==> config.mk <==
export PLATFORM = ihp-sg13g2
export DESIGN_NAME = lcd_cmd_scheduler
export DESIGN_NICKNAME = d
export VERILOG_FILES = /design/src/rtl/lcd_cmd_scheduler.sv
export SDC_FILE = /design/constraint.sdc
export NUM_CORES = 1
export LEC_CHECK = 0
export ABC_AREA = 1
export BUFFER_PORTS_ARGS = -buffer_cell sg13g2_buf_2
export CORE_ASPECT_RATIO = 1.1
export CORE_MARGIN = 35
export CORE_UTILIZATION = 55
export CTS_CLUSTER_DIAMETER = 50
export DETAILED_ROUTE_END_ITERATION = 16
export PLACE_DENSITY = 0.75
export SETUP_SLACK_MARGIN = 0.05
export SLEW_MARGIN = 15
export SYNTH_ARGS = -nofsm -noshare
export SYNTH_HDL_FRONTEND = slang
export SYNTH_SLANG_ARGS = --single-unit
export TNS_END_PERCENT = 30
==> constraint.sdc <==
create_clock -name clk -period 3.17 [get_ports clk]
set_input_delay 0.951 -clock clk [delete_from_list [all_inputs] [get_ports clk]]
set_output_delay 0.951 -clock clk [all_outputs]
set_load 0.02 [all_outputs]
==> src/rtl/lcd_cmd_scheduler.sv <==
// Round-robin command scheduler in front of LCD_CTRL: two requesters feed a
// shared FIFO, and an FSM issues one command at a time and tracks its completion.
module lcd_cmd_scheduler #(
    parameter int DEPTH       = 8,
    parameter int ACK_TIMEOUT = 4
) (
    input  logic                   clk,
    input  logic                   reset,
    input  logic                   req0_valid,
    input  logic [3:0]             req0_cmd,
    output logic                   req0_ready,
    input  logic                   req1_valid,
    input  logic [3:0]             req1_cmd,
    output logic                   req1_ready,
    output logic [3:0]             cmd,
    output logic                   cmd_valid,
    input  logic                   lcd_busy,
    input  logic                   lcd_done,
    output logic [$clog2(DEPTH):0] level,
    output logic                   seq_busy,
    output logic                   seq_done,
    output logic                   err_timeout,
    output logic [7:0]             issued_cnt
);
    localparam int PW = $clog2(DEPTH);
    localparam int LW = PW + 1;
    localparam int TW = $clog2(ACK_TIMEOUT + 1);

    typedef enum logic [1:0] {IDLE, ISSUE, ACK, DRAIN} state_t;

    state_t        state, state_d;
    logic [3:0]    mem [DEPTH];
    logic [PW-1:0] rd_ptr, wr_ptr;
    logic          last_grant;
    logic          full, grant0, grant1, push, pop;
    logic [3:0]    push_cmd, cmd_d;
    logic          cmd_valid_d, seq_done_d, err_d;
    logic [TW-1:0] tcnt, tcnt_d;
    logic [7:0]    issued_d;

    // last_grant == 1 means port 1 won most recently, so port 0 wins the next tie.
    always_comb begin
        full       = (level == LW'(DEPTH));
        grant0     = req0_valid && (!req1_valid || last_grant);
        grant1     = req1_valid && (!req0_valid || !last_grant);
        req0_ready = grant0 && !full;
        req1_ready = grant1 && !full;
        push       = req0_ready || req1_ready;
        push_cmd   = req0_ready ? req0_cmd : req1_cmd;
    end

    assign seq_busy = (state != IDLE);

    // NOTE: storage is deliberately not reset; only the pointers and level define validity.
    always_ff @(posedge clk) begin
        if (push) mem[wr_ptr] <= push_cmd;
    end

    // NOTE: sequential state uses non-blocking assignments so every register samples pre-edge values.
    always_ff @(posedge clk) begin
        if (reset) begin
            rd_ptr     <= '0;
            wr_ptr     <= '0;
            level      <= '0;
            last_grant <= 1'b1;
        end else begin
            if (push) begin
                wr_ptr     <= wr_ptr + 1'b1;
                last_grant <= grant1;
            end
            if (pop) rd_ptr <= rd_ptr + 1'b1;
            if (push && !pop)      level <= level + LW'(1);
            else if (!push && pop) level <= level - LW'(1);
        end
    end

    // NOTE: every combinational output gets a default first, so no path can infer a latch.
    always_comb begin
        state_d     = state;
        cmd_d       = cmd;
        cmd_valid_d = 1'b0;
        seq_done_d  = 1'b0;
        err_d       = err_timeout;
        tcnt_d      = tcnt;
        issued_d    = issued_cnt;
        pop         = 1'b0;
        case (state)
            IDLE: begin
                if (level != '0 && !lcd_busy) begin
                    cmd_d       = mem[rd_ptr];
                    cmd_valid_d = 1'b1;
                    pop         = 1'b1;
                    issued_d    = issued_cnt + 8'd1;
                    state_d     = ISSUE;
                end
            end
            ISSUE: begin
                tcnt_d  = '0;
                state_d = ACK;
            end
            ACK: begin
                if (lcd_busy) begin
                    state_d = DRAIN;
                end else begin
                    tcnt_d = tcnt + TW'(1);
                    if (tcnt_d == TW'(ACK_TIMEOUT)) begin
                        err_d   = 1'b1;
                        state_d = IDLE;
                    end
                end
            end
            DRAIN: begin
                // Write-back (cmd 0) completes on done; everything else on busy falling.
                if (cmd == 4'd0 ? lcd_done : !lcd_busy) begin
                    seq_done_d = (cmd == 4'd0);
                    state_d    = IDLE;
                end
            end
            default: state_d = IDLE;
        endcase
    end

    always_ff @(posedge clk) begin
        if (reset) begin
            state       <= IDLE;
            cmd         <= 4'd0;
            cmd_valid   <= 1'b0;
            seq_done    <= 1'b0;
            err_timeout <= 1'b0;
            tcnt        <= '0;
            issued_cnt  <= 8'd0;
        end else begin
            state       <= state_d;
            cmd         <= cmd_d;
            cmd_valid   <= cmd_valid_d;
            seq_done    <= seq_done_d;
            err_timeout <= err_d;
            tcnt        <= tcnt_d;
            issued_cnt  <= issued_d;
        end
    end
endmodule
; ---- Yosys cells after proc, flatten, opt, wreduce, memory -nomap -nowiden
; Memory sizes are Yosys's and may differ from the RTL's. A register that Yosys moved wholly into a read port is not among the register bits.
; Cells that the tools add are included.
[totals]
mem_bits_rw = 32
ff_bits = 27
memories = 1
latch_bits = 0
rom_bits = 0
elab_cells = 72
input_bits = 14
[op_classes]
n_div = 0
eq_ne = 9
mul = 0
n_lt_le_gt_ge = 0
bitwise = 3
n_reduce_logical = 28
shift = 0
muxes = 15
n_addsub = 6
[memory_table]
columns = memory, depth, width, rd, rd_clocked_by_memory_dff, wr, line_no
row1 = mem, 8, 4, 1, 1, 1, 32  ; logic [3:0] mem [DEPTH];
[op_table]
columns = operator, n
row1 = $mux W4, 3
row2 = $add A3 B1 Y3 const B, 3
row3 = $add A8 B1 Y8 const B, 1
row4 = $mux W2, 4
row5 = $pmux W2 S4, 1
row6 = $logic_and A1 B1 Y1, 7
row7 = $logic_not A1 Y1, 7
row8 = $ne A2 B2 Y1 const B, 3
row9 = $pmux W3 S2, 1
row10 = $reduce_and A3 Y1, 2
row11 = $reduce_bool A2 Y1, 3
row12 = $mux W1, 5
row13 = $add A4 B1 Y4 const B, 1
row14 = $eq A2 B2 Y1 const B, 2
row15 = $eq A4 B4 Y1 const B, 1
row16 = $logic_not A4 Y1, 1
row17 = $reduce_and A2 Y1, 2
row18 = $reduce_bool A4 Y1, 1
row19 = $sub A4 B1 Y4 const B, 1
row20 = $eq A3 B3 Y1 const B, 1
row21 = $logic_or A1 B1 Y1, 3
row22 = $mux W3, 1
row23 = $ne A3 B3 Y1 const B, 1
row24 = $not A1 Y1, 3
row25 = 3 further kinds, 3

; ---- Depth between registers and ports, before layout
; Gate-level depths: netlist of run 1.
[logic_depth]
depth_word = 9
depth_mapped = 13
depth_no_buf = 12

; ---- Worst setup path after synthesis of run 1
; Ideal clock, no wire load.
[synth_timing]
path_kind = input -> output
start = in req0_valid
end = out req0_ready
n_path_buf = 0
cell_stages = 4
required_ns = 2.219
arrival_time_ns = 1.377
slack_ns = 0.842
cell_sequence = nand2_1 > a21oi_1 > nand2_1 > inv_1
[synth_via]
elab_chain_cells = 2
[synth_rtl]
columns = item, line_no
row1 = "start, declared", 9  ; input logic req0_valid,
row2 = $logic_and A1 B1 Y1, 44  ; grant0 = req0_valid && (!req1_valid || last_grant);
row3 = $logic_and A1 B1 Y1, 46  ; req0_ready = grant0 && !full;
row4 = "end, declared", 11  ; output logic req0_ready,
; Every way passes these cells.

; ---- Worst setup path in the final report of run 1
; Ends and elaborated chain as after synthesis.

==> impl_results.md, run 1 <==
* Outcome: complete, but fails checks
* Violations in the final reports: max-fanout violations
* Largest net degree at the start of global routing at 17
* Tightest Pin Transition at 0.297 ns
* First-pass GRT wire length at 15100 µm
* Gr ovfl total at 0
* Post-CTS sizing at 0
* Setup TNS Final at 0 ns
* Final period util at 0.785
* TritonRoute pass-1 iters at 4
* Chip width at 167 µm
* Row cnt at 27
* Max_cap viols at 0
* Max Transition Viols Final at 0
* Post-layout worst setup margin at 0.682 ns
* Crit path kind: in2out
* Routed WL at 9520 µm
* Post-CTS Setup Bufs at 0
* CP arrival at 1.54 ns
* Tmin final at 2.49 ns
* Pwr dens at 386 mW/mm²
* Pre-CTS setup slack at 0.689 ns
* Vias at 2345
* Max-slew headroom at 0.882
* Crit-path max FO at 6
* Tap Count at 0
* Post-synthesis area per instance at 17.4 µm²
* Vias in the first global route at 2355
* Min-Delay Path Class: reg2reg
* DR DRC count at 0
* Lkg Pwr at 218 nW
* Core box area at 0.00980 mm²
* DP HPWL at 7450 µm
* IO Pins at 36
* Num CTS Buffers at 17
* Finished Cell Area at 0.00680 mm²
* Most used DFF post-synth: dfrbpq_1
* Initial antenna violation count at 0
* Ant. Diodes at 0
* Library cells used by synthesis at 29
* All-Layer GR Usage at 0.0458
* CP Launch Type: input port
* Final Skew at 0.00268 ns
* Synth warnings at 1
* Fmax at 402 MHz
* Cell area after synthesis at 0.00563 mm²
* H-tree levels at 4
* Clock Tree Buf Depth at 2
* Initial Utilization at 0.575
* Final #Nets at 455
* Root buf cell: buf_4
* CTS tree: done
* WL per Instance at 21.6 µm
* RSZ-0062 raised after global routing: no
* Clock sink count at 63
* Max-fanout violation count at 1
* Die area at 0.0293 mm²
* Cell count after synthesis at 324
* Final setup fails at 0
* Clock latency at the later pin of the worst-skew pair at 0.33 ns
* Final ANT Viol Nets at 0
* Die height at 176 µm
* Placed instance area at 0.00640 mm²
* IO buf count at 35
* Required time of the worst setup path at 2.22 ns
* Number of synthesized register bits at 63
* Final Hold Fails at 0
* Routability Congestion at 0.512
* Max VDD drop at 4.05 mV
* Area Growth Syn to Fin at 20.6%
* Critical Path Sink Type: output pin
* DRT iter0 DRCs at 123
* Hold-fix buffers, CTS at 0
* Via density at 5.33
* CTS clk-pin slew, worst paths at 0.03 ns
* Sequential fraction of the synthesis area at 0.548
* Share of layout cells above drive strength 1 at 0.189
==> Yosys cell counts, types with 5 or more instances <==
cell type	instances	share of area
a21oi_1	29	0.047
inv_1	33	0.032
nand2_2	6	0.012
nor2_1	25	0.032
inv_2	5	0.0064
buf_1	6	0.0077
mux2_1	28	0.090
o21ai_1	22	0.035
nor2_2	7	0.014
dfrbpq_1	63	0.55
nand2_1	29	0.037
nor2b_1	6	0.0097
nand3_1	15	0.024
nor3_1	20	0.032
==> cell type report <==
class                      instances  area, µm²
clock inverter                     1       5.44
tie                               63        457
inverter                          38        216
fill                             495       3000
sequential                        63       3090
multi-input combinational        214       2260
timing repair buffer              44        383
clock buffer                      17        392
==> metal layers <==
metal,share of wire,wire length (µm),global-route usage,vias up
Metal1,-,-,-,1311
Metal2,0.55,5240,0.120,991
Metal3,0.43,4050,0.0692,43
Metal4,0.024,230,0,0
Metal5,0,0,0,-
==> per-stage QoR <==
step           cells  hold slack (ns)  utilization  total power, mW
2_1_floorplan    386            0.279            -             1.88
3_3_place_gp     422            0.288        0.653             2.03
3_5_place_dp     422            0.292        0.653             2.05
4_1_cts          440            0.302        0.694             2.64
5_1_grt          440            0.314        0.694             2.76
6_report         440            0.300        0.694             2.62
==> power breakdown <==
group / internal (mW) / total, mW / switching, mW
clock network: 0.380 / 0.592 / 0.211
registers: 1.37 / 1.46 / 0.0904
logic: 0.243 / 0.569 / 0.326
==> cell families after synthesis <==
kind of cell              after synthesis  share of synthesized area
AOI/OAI and AO/OA                      58                     0.0972
muxes                                  28                     0.0902
other                                   1                    0.00129
buffers and inverters                  46                     0.0502
xor gates and xnor gates                3                    0.00773
and+or+nand+nor                       125                      0.205
DFF                                    63                      0.548
==> sequential cells by signal, indices dropped and copies added (netlist names) <==
register     flops
wr_ptr           3
state            2
tcnt             3
cmd_valid        1
seq_done         1
level            4
cmd              4
issued_cnt       8
mem             32
err_timeout      1
last_grant       1
rd_ptr           3
==> layout by cell type, fill, tap and decap left out, types with 2 or more instances in the layout <==
| master | count |
|---|---|
| nor2b_2 | 4 |
| tiehi | 63 |
| nor2_1 | 25 |
| buf_8 | 16 |
| nand3_1 | 15 |
| buf_1 | 9 |
| nor2_2 | 7 |
| nor2b_1 | 6 |
| a21oi_2 | 2 |
| o21ai_1 | 22 |
| nor3_1 | 20 |
| buf_2 | 35 |
| dfrbpq_1 | 63 |
| a22oi_1 | 4 |
| nor4_2 | 4 |
| inv_1 | 34 |
| nand2_1 | 29 |
| nor4_1 | 2 |
| inv_2 | 5 |
| mux2_1 | 28 |
| nor3_2 | 3 |
| a21oi_1 | 29 |
| xnor2_1 | 3 |
| nand2_2 | 6 |
==> worst max-delay path, stage by stage <==
cell and delay [ns]:
buf_2 0.06, nand2_1 0.09, a21oi_1 0.09, nand2_1 0.18, inv_1 0.06, buf_2 0.11
==> final timing paths <==
path	start	endpoint	slack, ns	cells past startpoint
setup reg to reg	level[0]	issued_cnt[6]	1.70	13
hold / removal	err_timeout	err_timeout	0.30	2
hold reg to reg	err_timeout	err_timeout	0.30	2
setup / recovery	req0_valid	req0_ready	0.68	6
Note: power is estimated with default switching activity, not from simulation.
==> run 2: changes to the inputs <==
clock period = 2.6 ns   (was 3.17 ns; I/O delays follow)
==> impl_results.md, run 2 (synthesis gave the netlist of run 1 again) <==
* Outcome: complete, but fails checks (unchanged)
* Violations in the final reports: max-fanout violations (unchanged)
* RSZ-0062 raised after global routing: no (unchanged)
* Hold EP: err_timeout (unchanged)
* WL Metal2 at 5410 µm (was 5240 µm)
* Vias at 2361 (was 2345)
* Sequential share of power at 0.559 (was 0.558)
* Worst Hold Slack at 0.302 ns (was 0.300 ns)
* Lkg Pwr at 222 nW (was 218 nW)
* Die area at 0.0293 mm² (unchanged)
* Crit-path max FO at 6 (unchanged)
* Row cnt at 27 (unchanged)
* Metal3 wire length at 4170 µm (was 4050 µm)
* Ant. Diodes at 0 (unchanged)
* Gr ovfl total at 0 (unchanged)
* DR DRC count at 0 (unchanged)
* Vias in the first global route at 2424 (was 2355)
* Final Hold Fails at 0 (unchanged)
* Critical Path Sink Type: output pin (unchanged)
* Placed instance area at 0.00640 mm² (unchanged)
* Final ANT Viol Nets at 0 (unchanged)
* IO Pins at 36 (unchanged)
* Hold Path Origin: err_timeout (unchanged)
* Final period util at 0.822
* Fillers at 474 (was 495)
* Area Growth Syn to Fin at 20.6% (unchanged)
* Initial Utilization at 0.575 (unchanged)
* Share of layout cells above drive strength 1 at 0.189 (unchanged)
* Largest net degree at the start of global routing at 17 (unchanged)
* Max Transition Viols Final at 0 (unchanged)
* TritonRoute pass-1 iters at 4 (unchanged)
* Clock sink count at 63 (unchanged)
* Finished Cell Area at 0.00680 mm² (unchanged)
* Clock Tree Buf Depth at 2 (unchanged)
* Initial antenna violation count at 0 (unchanged)
* Tmin final at 2.14 ns
* Pwr dens at 472 mW/mm² (was 386 mW/mm²)
* Pre-CTS setup slack at 0.461 ns (was 0.689 ns)
* CP Launch Type: input port (unchanged)
* H-tree levels at 4 (unchanged)
* IO buf count at 35 (unchanged)
* Core box area at 0.00980 mm² (unchanged)
* Min-Delay Path Class: reg2reg (unchanged)
* Largest register FFs at 32 (unchanged)
* WL per Instance at 22.3 µm (was 21.6 µm)
* Crit path kind: in2out (unchanged)
* Switching share of power at 0.242 (was 0.239)
* DP HPWL at 7600 µm (was 7450 µm)
* Routability Congestion at 0.519 (was 0.512)
* Biggest regs: mem x32, issued_cnt x8 (unchanged)
* Max VDD drop at 3.02 mV (was 4.05 mV)
* Clock power share at 0.224 (was 0.226)
* Internal reg-to-reg setup slack at 1.19 ns (was 1.70 ns)
* Total placed cells including tap cells at 422 (unchanged)
* Post-CTS sizing at 0 (unchanged)
* Max-fanout violation count at 1 (unchanged)
* Routed WL at 9820 µm (was 9520 µm)
* DRT iter0 DRCs at 146 (was 123)
* Hold-fix buffers, CTS at 0 (unchanged)
* Tightest Pin Transition at 0.309 ns (was 0.297 ns)
* Num CTS Buffers at 17 (unchanged)
* FF-to-FF path depth at 12 (was 13)
* Tap Count at 0 (unchanged)
* Commonest cells after routing, fill and taps aside: 63 x dfrbpq_1, 63 x tiehi, 35 x buf_2 (unchanged)
* Post-CTS Setup Bufs at 0 (unchanged)
* Setup TNS Final at 0 ns (unchanged)
* All-Layer GR Usage at 0.0481 (was 0.0458)
* Reg with most FFs: mem (unchanged)
* Root buf cell: buf_4 (unchanged)
* Fmax at 468 MHz
* Final cell count without fillers at 440 (unchanged)
* Worst r2r src: level[0] (unchanged)
* Worst hold path depth at 2 (unchanged)
* Die height at 176 µm (unchanged)
* Chip width at 167 µm (unchanged)
* Via density at 5.37 (was 5.33)
* First-pass GRT wire length at 15900 µm (was 15100 µm)
* Final #Nets at 455 (unchanged)
* Switching power total at 0.775 mW (was 0.627 mW)
* Crit path from: req0_valid (unchanged)
* DR WL Metal4 at 227 µm (was 230 µm)
* Reg-to-reg endpoint: issued_cnt[6] (unchanged)
* Comb pwr share at 0.217 (about the same)
* Max_cap viols at 0 (unchanged)
* Clock latency at the later pin of the worst-skew pair at 0.33 ns (about the same)
* Final Skew at 0.00391 ns (was 0.00268 ns)
* P_int at 2.43 mW (was 2.00 mW)
* Required time of the worst setup path at 1.82 ns (was 2.22 ns)
* CTS tree: done (unchanged)
* CP arrival at 1.36 ns (was 1.54 ns)
* CTS clk-pin slew, worst paths at 0.03 ns (about the same)
* Max-slew headroom at 0.877 (was 0.882)
* Post-layout worst setup margin at 0.462 ns (was 0.682 ns)
* Final setup fails at 0 (unchanged)
-- run 2: cell counts in the layout (fill, tap and decap cells not counted) --
No cell type changed its count.
-- run 2: per-layer routing --
layer,track usage,part of all wire
Metal2,0.127,0.55
Metal3,0.0716,0.42
Metal4,0,0.023
Metal5,0,0.0010
-- run 2: how the worst max path moves through the flow --
stage                  to  slack (ns)
3_3_place_gp   req0_ready        0.50
6_report       req0_ready        0.46
4_1_cts        req0_ready        0.46
3_5_place_dp   req0_ready        0.46
5_1_grt        req0_ready        0.41
2_1_floorplan  req0_ready        0.61
-- run 2: worst max-delay path, stage by stage --
cell and delay (ns):
buf_2 0.06, nand2_1 0.07, a21oi_1 0.08, nand2_1 0.19, inv_1 0.06, buf_2 0.11
-- run 2: metrics by stage --
| step | total power, mW | utilization |
|---|---|---|
| final | 3.21 | 0.694 |
| after global routing | 3.37 | 0.694 |
| after CTS | 3.23 | 0.694 |
| after detailed placement | 2.50 | 0.653 |
| after global placement | 2.48 | 0.653 |
| after floorplan | 2.29 | - |
-- run 2: area by class of cell --
type	instances	area [µm²]	area share
clock buffer	17	392	0.0577
clock inverter	1	5.44	0.000801
inverter	38	216	0.0318
multi-input combinational	214	2260	0.332
sequential	63	3090	0.454
tie	63	457	0.0673
timing repair buffer	44	383	0.0563
-- run 2: power groups by stage --
| stage | combinational [mW] | sequential [mW] | clock [mW] |
|---|---|---|---|
| after global placement | 0.675 | 1.80 | 0 |
| after detailed placement | 0.693 | 1.81 | 0 |
| after global routing | 0.781 | 1.82 | 0.776 |
| after CTS | 0.701 | 1.79 | 0.735 |
| final | 0.694 | 1.79 | 0.718 |
| after floorplan | 0.490 | 1.80 | 0 |
